File: config.mk
export PLATFORM = asap7
export DESIGN_NAME = lbus_if_stream
export DESIGN_NICKNAME = d
export VERILOG_FILES = /design/src/rtl/lbus_if_stream.sv
export SDC_FILE = /design/constraint.sdc
export NUM_CORES = 1
export LEC_CHECK = 0
export ABC_AREA = 1
export BUFFER_PORTS_ARGS = -buffer_cell BUFx2_ASAP7_75t_R
export CORE_UTILIZATION = 38
export CORNER = TC
export CTS_BUF_LIST = BUFx16f_ASAP7_75t_R
export DETAILED_ROUTE_END_ITERATION = 8
export GPL_TIMING_DRIVEN = 0
export MAX_ROUTING_LAYER = M5
export PLACE_DENSITY = 0.58
export SLEW_MARGIN = 15
export SYNTH_ARGS = -nofsm -noshare
export SYNTH_HDL_FRONTEND = slang
export SYNTH_SLANG_ARGS = --single-unit
File: constraint.sdc
# times in ps, capacitances in fF
create_clock -name clk -period 600 [get_ports clk]
set_input_delay 30 -clock clk [delete_from_list [all_inputs] [get_ports clk]]
set_output_delay 30 -clock clk [all_outputs]
set_load 1 [all_outputs]
File: src/rtl/lbus_if_stream.sv
// LBUS slave: loads an a/b operand bank, streams it to the arithmetic core over
// valid/ready and captures the result. Optional WAIT watchdog: LBUS_IF_STREAM_TIMEOUT_EN.
module lbus_if_stream #(
    parameter int unsigned ADDR_W  = 16,
    parameter int unsigned DATA_W  = 16,
    parameter int unsigned OP_W    = 24,
    parameter int unsigned A_DEPTH = 6,
    parameter int unsigned DOUT_W  = 128,
    parameter int unsigned TIMEOUT = 1024
) (
    input  logic              clk,
    input  logic              rstn,
    input  logic [ADDR_W-1:0] lbus_a,
    input  logic [DATA_W-1:0] lbus_di,
    input  logic              lbus_wr,
    input  logic              lbus_rd,
    output logic [DATA_W-1:0] lbus_do,
    output logic [OP_W-1:0]   a,
    output logic [OP_W-1:0]   b,
    output logic              op_vld,
    input  logic              op_rdy,
    output logic              op_last,
    output logic              blk_en,
    input  logic [DOUT_W-1:0] blk_dout,
    input  logic              blk_dvld,
    output logic              done
);

    localparam int unsigned IDX_W = (A_DEPTH > 1) ? $clog2(A_DEPTH) : 1;
    localparam int unsigned HI_W  = OP_W - DATA_W;
    localparam int unsigned NW    = DOUT_W / DATA_W;
    localparam int unsigned RW    = (NW > 1) ? $clog2(NW) : 1;

    localparam logic [IDX_W-1:0]  IDX_LAST  = IDX_W'(A_DEPTH - 1);
    localparam logic [ADDR_W-1:0] ADDR_STAT = ADDR_W'(32'h0000);
    localparam logic [ADDR_W-1:0] ADDR_CTRL = ADDR_W'(32'h0002);
    localparam logic [ADDR_W-1:0] A_BASE    = ADDR_W'(32'h0100);
    localparam logic [ADDR_W-1:0] A_END     = ADDR_W'(32'h0100 + 2 * A_DEPTH);
    localparam logic [ADDR_W-1:0] B_LO      = ADDR_W'(32'h0110);
    localparam logic [ADDR_W-1:0] B_HI      = ADDR_W'(32'h0111);
    localparam logic [ADDR_W-1:0] R_BASE    = ADDR_W'(32'h0180);
    localparam logic [ADDR_W-1:0] R_END     = ADDR_W'(32'h0180 + NW);

    localparam logic [1:0] ST_IDLE = 2'd0;
    localparam logic [1:0] ST_LOAD = 2'd1;
    localparam logic [1:0] ST_WAIT = 2'd2;

    // Decoding relies on the a-bank fitting in 0x0100..0x010F and results in 0x0180..0x01BF.
    if (OP_W <= DATA_W || OP_W > 2 * DATA_W || A_DEPTH < 1 || A_DEPTH > 8 ||
        (DOUT_W % DATA_W) != 0 || NW > 64 || TIMEOUT < 1) begin : g_param_err
        $error("lbus_if_stream: illegal parameter set");
    end

    logic [1:0]                    state_q, state_d;
    logic [IDX_W-1:0]              idx_q, idx_d;
    logic [OP_W-1:0]               a_bank_q [A_DEPTH];
    logic [OP_W-1:0]               a_bank_d [A_DEPTH];
    logic [OP_W-1:0]               b_bank_q, b_bank_d;
    logic [NW-1:0][DATA_W-1:0]     result_q, result_d;
    logic                          done_q, done_d;
    logic                          ovr_q, ovr_d;
    logic                          tmo_q, tmo_d;
    logic                          wr_pend_q, wr_pend_d;
    logic [ADDR_W-1:0]             wr_addr_q, wr_addr_d;
    logic [DATA_W-1:0]             lbus_do_q, lbus_do_d;
    logic [OP_W-1:0]               a_q, a_d;
    logic [OP_W-1:0]               b_q, b_d;
    logic                          op_vld_q, op_vld_d;
    logic                          op_last_q, op_last_d;
    logic                          blk_en_q, blk_en_d;

`ifdef LBUS_IF_STREAM_TIMEOUT_EN
    localparam int unsigned       TMO_W    = $clog2(TIMEOUT + 1);
    localparam logic [TMO_W-1:0]  TMO_LAST = TMO_W'(TIMEOUT - 1);
    logic [TMO_W-1:0]             tmo_cnt_q, tmo_cnt_d;
`endif

    logic                          busy_c;
    logic                          w_is_a, w_is_op;
    logic [IDX_W-1:0]              w_idx;
    logic                          r_is_a, r_is_res;
    logic [IDX_W-1:0]              r_idx;
    logic [RW-1:0]                 r_k;
    logic [DATA_W-1:0]             rd_data_c;

    assign busy_c  = (state_q != ST_IDLE);
    assign w_is_a  = (wr_addr_q >= A_BASE) && (wr_addr_q < A_END);
    assign w_is_op = w_is_a || (wr_addr_q == B_LO) || (wr_addr_q == B_HI);
    assign w_idx   = wr_addr_q[IDX_W:1];
    assign r_is_a  = (lbus_a >= A_BASE) && (lbus_a < A_END);
    assign r_is_res = (lbus_a >= R_BASE) && (lbus_a < R_END);
    assign r_idx   = lbus_a[IDX_W:1];
    assign r_k     = lbus_a[RW-1:0];

    // Read mux; unmapped addresses (including CTRL) return 0.
    always_comb begin
        rd_data_c = '0;
        if (lbus_a == ADDR_STAT) begin
            rd_data_c = DATA_W'({tmo_q, ovr_q, done_q, busy_c});
        end else if (r_is_a) begin
            if (lbus_a[0]) rd_data_c = DATA_W'(a_bank_q[r_idx][OP_W-1:DATA_W]);
            else           rd_data_c = a_bank_q[r_idx][DATA_W-1:0];
        end else if (lbus_a == B_LO) begin
            rd_data_c = b_bank_q[DATA_W-1:0];
        end else if (lbus_a == B_HI) begin
            rd_data_c = DATA_W'(b_bank_q[OP_W-1:DATA_W]);
        end else if (r_is_res) begin
            rd_data_c = result_q[r_k];
        end
    end

    // Next-state: write capture/commit, operand streaming, result capture.
    always_comb begin
        state_d   = state_q;
        idx_d     = idx_q;
        a_bank_d  = a_bank_q;
        b_bank_d  = b_bank_q;
        result_d  = result_q;
        done_d    = done_q;
        ovr_d     = ovr_q;
        tmo_d     = tmo_q;
        wr_pend_d = 1'b0;
        wr_addr_d = wr_addr_q;
`ifdef LBUS_IF_STREAM_TIMEOUT_EN
        tmo_cnt_d = '0;
`endif

        // A strobe seen on the commit edge belongs to the write already in flight.
        if (!wr_pend_q && lbus_wr) begin
            wr_pend_d = 1'b1;
            wr_addr_d = lbus_a;
        end

        case (state_q)
            ST_LOAD: begin
                if (op_vld_q && op_rdy) begin
                    if (idx_q == IDX_LAST) state_d = ST_WAIT;
                    else                   idx_d   = idx_q + IDX_W'(1);
                end
            end
            ST_WAIT: begin
                if (blk_dvld) begin
                    result_d = blk_dout;
                    done_d   = 1'b1;
                    state_d  = ST_IDLE;
                end
`ifdef LBUS_IF_STREAM_TIMEOUT_EN
                else if (tmo_cnt_q == TMO_LAST) begin
                    tmo_d   = 1'b1;
                    state_d = ST_IDLE;
                end else begin
                    tmo_cnt_d = tmo_cnt_q + TMO_W'(1);
                end
`endif
            end
            default: ;
        endcase

        // Commit overrides the FSM so a soft clear always wins.
        if (wr_pend_q) begin
            if (wr_addr_q == ADDR_CTRL) begin
                if (lbus_di[1]) begin
                    state_d  = ST_IDLE;
                    idx_d    = '0;
                    done_d   = 1'b0;
                    ovr_d    = 1'b0;
                    tmo_d    = 1'b0;
                    result_d = '0;
`ifdef LBUS_IF_STREAM_TIMEOUT_EN
                    tmo_cnt_d = '0;
`endif
                end else if (lbus_di[0] && !busy_c) begin
                    state_d = ST_LOAD;
                    idx_d   = '0;
                    done_d  = 1'b0;
                    ovr_d   = 1'b0;
                    tmo_d   = 1'b0;
                end
            end else if (w_is_op) begin
                if (busy_c) begin
                    ovr_d = 1'b1;
                end else if (w_is_a) begin
                    if (wr_addr_q[0]) a_bank_d[w_idx][OP_W-1:DATA_W] = lbus_di[HI_W-1:0];
                    else              a_bank_d[w_idx][DATA_W-1:0]    = lbus_di;
                end else if (wr_addr_q == B_LO) begin
                    b_bank_d[DATA_W-1:0] = lbus_di;
                end else begin
                    b_bank_d[OP_W-1:DATA_W] = lbus_di[HI_W-1:0];
                end
            end
        end

        // Outputs are registered from the next state so they line up with it.
        op_vld_d  = (state_d == ST_LOAD);
        op_last_d = op_vld_d && (idx_d == IDX_LAST);
        a_d       = op_vld_d ? a_bank_q[idx_d] : '0;
        b_d       = (state_d != ST_IDLE) ? b_bank_q : '0;
        blk_en_d  = (state_d != ST_IDLE);
        lbus_do_d = lbus_rd ? lbus_do_q : rd_data_c;
    end

    always_ff @(posedge clk or negedge rstn) begin
        if (!rstn) begin
            state_q   <= ST_IDLE;
            idx_q     <= '0;
            for (int i = 0; i < int'(A_DEPTH); i++) a_bank_q[i] <= '0;
            b_bank_q  <= '0;
            result_q  <= '0;
            done_q    <= 1'b0;
            ovr_q     <= 1'b0;
            tmo_q     <= 1'b0;
            wr_pend_q <= 1'b0;
            wr_addr_q <= '0;
            lbus_do_q <= '0;
            a_q       <= '0;
            b_q       <= '0;
            op_vld_q  <= 1'b0;
            op_last_q <= 1'b0;
            blk_en_q  <= 1'b0;
        end else begin
            state_q   <= state_d;
            idx_q     <= idx_d;
            a_bank_q  <= a_bank_d;
            b_bank_q  <= b_bank_d;
            result_q  <= result_d;
            done_q    <= done_d;
            ovr_q     <= ovr_d;
            tmo_q     <= tmo_d;
            wr_pend_q <= wr_pend_d;
            wr_addr_q <= wr_addr_d;
            lbus_do_q <= lbus_do_d;
            a_q       <= a_d;
            b_q       <= b_d;
            op_vld_q  <= op_vld_d;
            op_last_q <= op_last_d;
            blk_en_q  <= blk_en_d;
        end
    end

`ifdef LBUS_IF_STREAM_TIMEOUT_EN
    always_ff @(posedge clk or negedge rstn) begin
        if (!rstn) tmo_cnt_q <= '0;
        else       tmo_cnt_q <= tmo_cnt_d;
    end
`endif

    assign lbus_do = lbus_do_q;
    assign a       = a_q;
    assign b       = b_q;
    assign op_vld  = op_vld_q;
    assign op_last = op_last_q;
    assign blk_en  = blk_en_q;
    assign done    = done_q;

endmodule

==> results_dict.tcl, run 1 <==
set metrics [dict create \
    status "finished clean" \
    fin_nets 3469 \
    drv_cap 0 \
    multi_input_comb_area_um2 157 \
    synthTopCellsByCount "DFFASRHQNx1, AO21x1, NOR2x1, OAI21x1, INVx1" \
    leakagePower_uw 0.298 \
    arrival_ps 561 \
    fmax_mhz 2030 \
    cp-start-kind "register" \
    rows 108 \
    htree_levels 1 \
    grt_pass1_wl_um 15100 \
    setup_violations 0 \
    layout_setup_ws_ps 108 \
    port_buffers 229 \
    final.fill_count 4482 \
    end_kind "register" \
    die-area_um2 980 \
    layout.area.seq_um2 147 \
    synth_top_area_cell "DFFASRHQNx1" \
    vdd_drop_max_mv 3.23 \
    critical_path_required_ps 670 \
    grt_pass1_vias 23600 \
    power.internal_uw 1780 \
    drive_gt1_share_pct 31.9 \
    yosysWarnings 1 \
    clockRootBuffer "BUFx16f" \
    drv_slew 0 \
    netlist_area_um2 326 \
    syn_inst 2380 \
    place_ws_ps 117 \
    worst-slew-pin-transition_ps 208 \
    die_y_um 31.3 \
    grt.overflow.total 0 \
    clockBufferDepth 3 \
    dr_wl_m4_um 1210 \
    drt_iter0_markers 597 \
    wl_m3_um 5310 \
    dp_hpwl_um 8270 \
    cts_num_sinks 387 \
    cts_setup_buffers 0 \
    p_seq_share_pct 38.2 \
    hold_slack_ps 3.66 \
    drt_pass1_iterations 4 \
    vias 26100 \
    worstHoldPathType "in -> reg" \
    hold_buffers 277 \
    vias_per_cell 7.26 \
    setup_tns_ps 0 \
    synth.most_common_cell "DFFASRHQNx1" \
    p_sw_share_pct 36.6 \
    synth-seq-cells 387 \
    synth_top_flop_cell "DFFASRHQNx1" \
    rsz0062_at_grt "no" \
    power_frac_clock_pct 21.1 \
    wl_m2_um 3760 \
    avgSynthCellArea_um2 0.137 \
    hold_viol 0 \
    clk_latency_ps 83 \
    grtUsageTotal_pct 16.7 \
    ant_nets 0 \
    path_max_fanout 10 \
    synth_top_area_share_pct 45.0 \
    diodes 0 \
    yosysSeqAreaShare_pct 45.0 \
    synth_cell_types 35 \
    grt_max_degree 86 \
    area_delta_synth_final_pct 22.7 \
    gp_congestion 0.676 \
    finalWirelength_um 10600 \
    fp.coreArea_um2 853 \
    cts_buffers 24 \
    wl_per_cell_um 2.94 \
    period_needed_ps 492 \
    cts_tree "done" \
    skew_ps 9.65 \
    crit_type "reg -> reg" \
    power.share.combinational_pct 40.7 \
    ios 234 \
    clk_pin_slew_ps 20 \
    powerDensity_nw_per_um2 7030 \
    synthTopCellsByArea "DFFASRHQNx1, AO21x1, OAI21x1, NOR2x1, AND2x2" \
    synthArstFlopShare_pct 100 \
    fin_crit_sh_pct 82.0 \
    drc 0 \
    initial_utilization_pct 38.2 \
    die_w_um 31.3 \
    slew_headroom_pct 34.9 \
    switching_power_uw 1030 \
]
==> critical path: stages, from the launching register on <==
cell,delay (ps)
DFFASRHQNx1,57
BUFx4f,30
INVx5,16
NOR2x2,16
NAND2x2,22
NOR2x1,25
NAND2x2,18
AOI211x1,63
INVx2,39
NAND2x2,48
NOR2x2,45
BUFx6f,40
NAND3x1,26
AOI21x1,19
==> stage by stage <==
| step | std cells | utilization [%] | power [uW] | instance area [um^2] |
|---|---|---|---|---|
| 4_1_cts | 3592 | 46.9 | 2810 | 400 |
| 2_1_floorplan | 2766 | - | 1950 | 343 |
| 3_5_place_dp | 3271 | 43.4 | 2200 | 370 |
| 3_3_place_gp | 3266 | 43.1 | 2200 | 368 |
| 5_1_grt | 3592 | 46.9 | 2900 | 400 |
| 6_report | 3592 | 46.9 | 2820 | 400 |
==> layout make-up <==
cell class	count	share of cell area, %
Multi-Input combinational cell	1609	39.3
Sequential cell	387	36.7
Tie cell	387	4.23
Tap cell	271	1.97
Clock buffer	24	1.92
Inverter	209	2.31
Timing Repair Buffer	511	9.81
Clock inverter	20	0.568
Buffer	174	3.24
==> power by group through the flow <==
stage | Clock [uW] | Sequential, uW | Combinational (uW)
after floorplan | 0 | 1060 | 888
after global placement | 0 | 1100 | 1090
after detailed placement | 0 | 1090 | 1110
after CTS | 597 | 1070 | 1140
after global routing | 619 | 1080 | 1200
final | 595 | 1070 | 1150
==> kinds of logic after synthesis <==
family                 share of synthesized area (%)
AO/OA/AOI/OAI                                   24.9
XOR/XNOR                                      0.0983
buffers and inverters                           6.80
flip-flops                                      45.0
other                                         0.0134
AND/OR/NAND/NOR                                 23.2
==> registers in the layout, indices dropped and copies added, names as in the netlist <==
register and cells:
done 1, a 24, wr_addr_q 16, b 24
result_q 128, ovr_q 1, idx_q 3, b_bank_q 24
wr_pend_q 1, lbus_do 16, a_bank_q 144, op_vld 1
op_last 1, blk_en 1, state_q 2
==> path summary, 6_finish.rpt <==
kind | from | endpoint | slack (ps) | depth (start not counted)
min reg2reg | a_bank_q[98] | a_bank_q[98] | 56 | 1
min | blk_dout[73] | result_q[73] | 4 | 4
max | wr_addr_q[0] | a[19] | 108 | 13
max in group asynchronous | rstn | result_q[100] | 433 | 6
min in group asynchronous | rstn | a_bank_q[102] | 18 | 5
max reg2reg | wr_addr_q[0] | a[19] | 108 | 13
==> cells in the final DEF (no fill, tap or decap), drive strengths merged, types with 2 or more instances in the layout <==
| master | count |
|---|---|
| OA22 | 2 |
| OA21 | 131 |
| AOI21 | 83 |
| NAND2 | 171 |
| AND4 | 7 |
| TIEHI | 387 |
| BUF | 709 |
| AND3 | 20 |
| OR3 | 162 |
| NOR3 | 3 |
| INV | 226 |
| AO221 | 4 |
| AND2 | 177 |
| NOR2 | 260 |
| CKINVDC | 3 |
| OAI21 | 209 |
| OR4 | 5 |
| XOR2 | 2 |
| OA211 | 13 |
| OAI22 | 2 |
| AOI22 | 12 |
| AO21 | 298 |
| DFFASRHQN | 387 |
| NAND3 | 28 |
| AOI211 | 6 |
| AO22 | 5 |
| AOI221 | 7 |
==> metal layers <==
layer	GRT usage, %	share of wire [%]	up-vias
M1	-	-	9308
M2	29.2	36	14800
M3	27.3	50	1764
M4	3.88	11	211
M5	2.02	2.5	0
M6	-	0	0
M7	-	0	-
Note: power is estimated with default switching activity, not from simulation.
==> inputs of run 2 (changes only) <==
--- a/config.mk
+++ b/config.mk
@@ -13,7 +13,7 @@
 export DETAILED_ROUTE_END_ITERATION = 8
 export GPL_TIMING_DRIVEN = 0
 export MAX_ROUTING_LAYER = M5
-export PLACE_DENSITY = 0.58
+export PLACE_DENSITY = 0.6
 export SLEW_MARGIN = 15
 export SYNTH_ARGS = -nofsm -noshare
 export SYNTH_HDL_FRONTEND = slang
==> constraint.sdc (replaced) <==
# times in ps, capacitances in fF
create_clock -name clk -period 406 [get_ports clk]
set_input_delay 20.3 -clock clk [delete_from_list [all_inputs] [get_ports clk]]
set_output_delay 20.3 -clock clk [all_outputs]
set_load 1 [all_outputs]
==> results_dict.tcl, run 2 (synthesized netlist as in run 1, its figures left out) <==
set metrics [dict create \
    r2r_start "wr_addr_q[0]" \
    worstHoldPathType "in -> reg" \
    cts_tree "done" \
    cp-start-kind "register" \
    drive_gt1_share_pct 34.0 \
    fp.coreArea_um2 853 \
    grt_pass1_vias 24100 \
    drv_cap 0 \
    status "finished clean" \
    dp_hpwl_um 8140 \
    cp_top_family "buffers and inverters" \
    drt_pass1_iterations 4 \
    top_register "a_bank_q" \
    port_buffers 229 \
    hold_viol 0 \
    largest_register_ffs 144 \
    clk_latency_ps 84 \
    initial_utilization_pct 38.2 \
    leakagePower_uw 0.308 \
    rsz0062_at_grt "yes" \
    finalNonFillerCells 3677 \
    cts_num_sinks 387 \
    skew_ps 10.5 \
    slowest_delay_ps 60 \
    place_ws_ps -68.4 \
    clockRootBuffer "BUFx16f" \
    grt.overflow.total 0 \
    ff2ff_path_depth 14 \
    path_buf_inv 5 \
    arrival_ps 445 \
    layout_setup_ws_ps 11.7 \
    powerDensity_nw_per_um2 10400 \
    min_from "lbus_di[2]" \
    drv_slew 0 \
    min_delay_worst_endpoint "a_bank_q[122]" \
    crit_chain "BUFx6f -> INVx5 -> NOR2x2 -> NAND2x2 -> NOR2x1 -> NAND2x2 -> AOI211x1 -> BUFx6f -> BUFx3 -> BUFx3 -> OA21x2 -> NOR2x1 -> OAI21x1 -> AOI21x1" \
    wl_per_cell_um 2.86 \
    period_needed_ps 394 \
    r2r_setup_slack_ps 12 \
    setup_violations 0 \
    ios 234 \
    die_y_um 31.3 \
    fmax_mhz 2540 \
    layout.area.seq_um2 147 \
    drt_iter0_markers 539 \
    top_regs "a_bank_q (144), result_q (128)" \
    htree_levels 1 \
    area_delta_synth_final_pct 24.9 \
    grtUsageTotal_pct 16.6 \
    slew_headroom_pct 41.7 \
    fin_crit_sh_pct 97.1 \
    die_w_um 31.3 \
    dpl.cell_count 3271 \
    hold_path_depth 5 \
    final_common_cell "BUFx2" \
    grt_max_degree 85 \
    rr_endpoint "a[3]" \
    end_kind "register" \
    vdd_drop_max_mv 4.33 \
    cts_buffers 23 \
    fin_nets 3556 \
    multi_input_comb_area_um2 158 \
    grt_pass1_wl_um 15000 \
    worst-slew-pin-transition_ps 187 \
    mostFrequentLayoutCells "BUFx2, DFFASRHQNx1, TIEHIx1, AO21x1, NOR2x1" \
    gp_congestion 0.692 \
    clockBufferDepth 3 \
    crit_path_top_delay_cell "DFFASRHQNx1" \
    vias_per_cell 7.27 \
    crit_type "reg -> reg" \
    critical_path_required_ps 457 \
    stdcell_area_um2 407 \
    vias 26700 \
    finalWirelength_um 10500 \
    ant_nets 0 \
    setup_tns_ps 0 \
    die-area_um2 980 \
    final.fill_count 4456 \
    path_max_fanout 10 \
    place_area_um2 370 \
    drc 0 \
    rows 108 \
    diodes 0 \
    clk_pin_slew_ps 23 \
]
==> run 2: area by class of cell <==
| cell class | instances | share of cell area [%] |
|---|---|---|
| clock buffers | 23 | 1.81 |
| multi-input cells | 1609 | 38.7 |
| well taps | 271 | 1.94 |
| clock inverters | 18 | 0.379 |
| inverters | 209 | 2.28 |
| flip-flops and latches | 387 | 36.0 |
| plain buffers | 173 | 3.33 |
| repair buffers | 600 | 11.4 |
| tie cells | 387 | 4.16 |
==> run 2: where the power goes <==
part | internal (uW) | switching [uW] | total, uW
Clock | 407 | 427 | 834
Sequential | 1390 | 199 | 1590
Combinational | 903 | 909 | 1810
==> run 2: through the flow <==
step	hold slack [ps]	util (%)	power, uW
2_1_floorplan	-0.863	-	2880
3_3_place_gp	47.1	43.1	3240
3_5_place_dp	36.5	43.4	3240
4_1_cts	0.0469	47.6	4210
5_1_grt	0.311	47.7	4350
6_report	0.210	47.7	4230
==> run 2: per-layer routing <==
metal	track usage (%)	vias up	wire, um
M6	-	0	0
M4	3.05	196	1180
M2	30.0	15200	3780
M3	27.1	1881	5310
M5	1.67	0	234
M1	-	9480	-
M7	-	-	0
==> run 2: worst reg2reg max path, stage by stage, from the launching register on <==
cell and delay (ps):
DFFASRHQNx1 60, BUFx6f 29, INVx5 16, NOR2x2 17
NAND2x2 16, NOR2x1 18, NAND2x2 22, AOI211x1 22
BUFx6f 31, BUFx3 25, BUFx3 31, OA21x2 30
NOR2x1 12, OAI21x1 15, AOI21x1 24
==> run 2: worst max path at each step <==
stage / start / end / depth (start not counted)
6_report: wr_addr_q[0] / a[3] / 14
4_1_cts: wr_addr_q[0] / b_bank_q[21] / 13
3_5_place_dp: wr_addr_q[0] / a[13] / 13
2_1_floorplan: wr_addr_q[0] / a[10] / 13
3_3_place_gp: rstn / result_q[9] / 1
5_1_grt: wr_addr_q[0] / a[6] / 12
==> run 2: timing repair <==
| item | in CTS | in global routing |
|---|---|---|
| pin swaps | 3 | 2 |
| endpoints found under the hold margin | 235 | 1 |
| resized for setup | 27 | 18 |
| setup endpoints to repair | 188 | 123 |
| setup buffers | 7 | 1 |
| hold buffers | 355 | 1 |
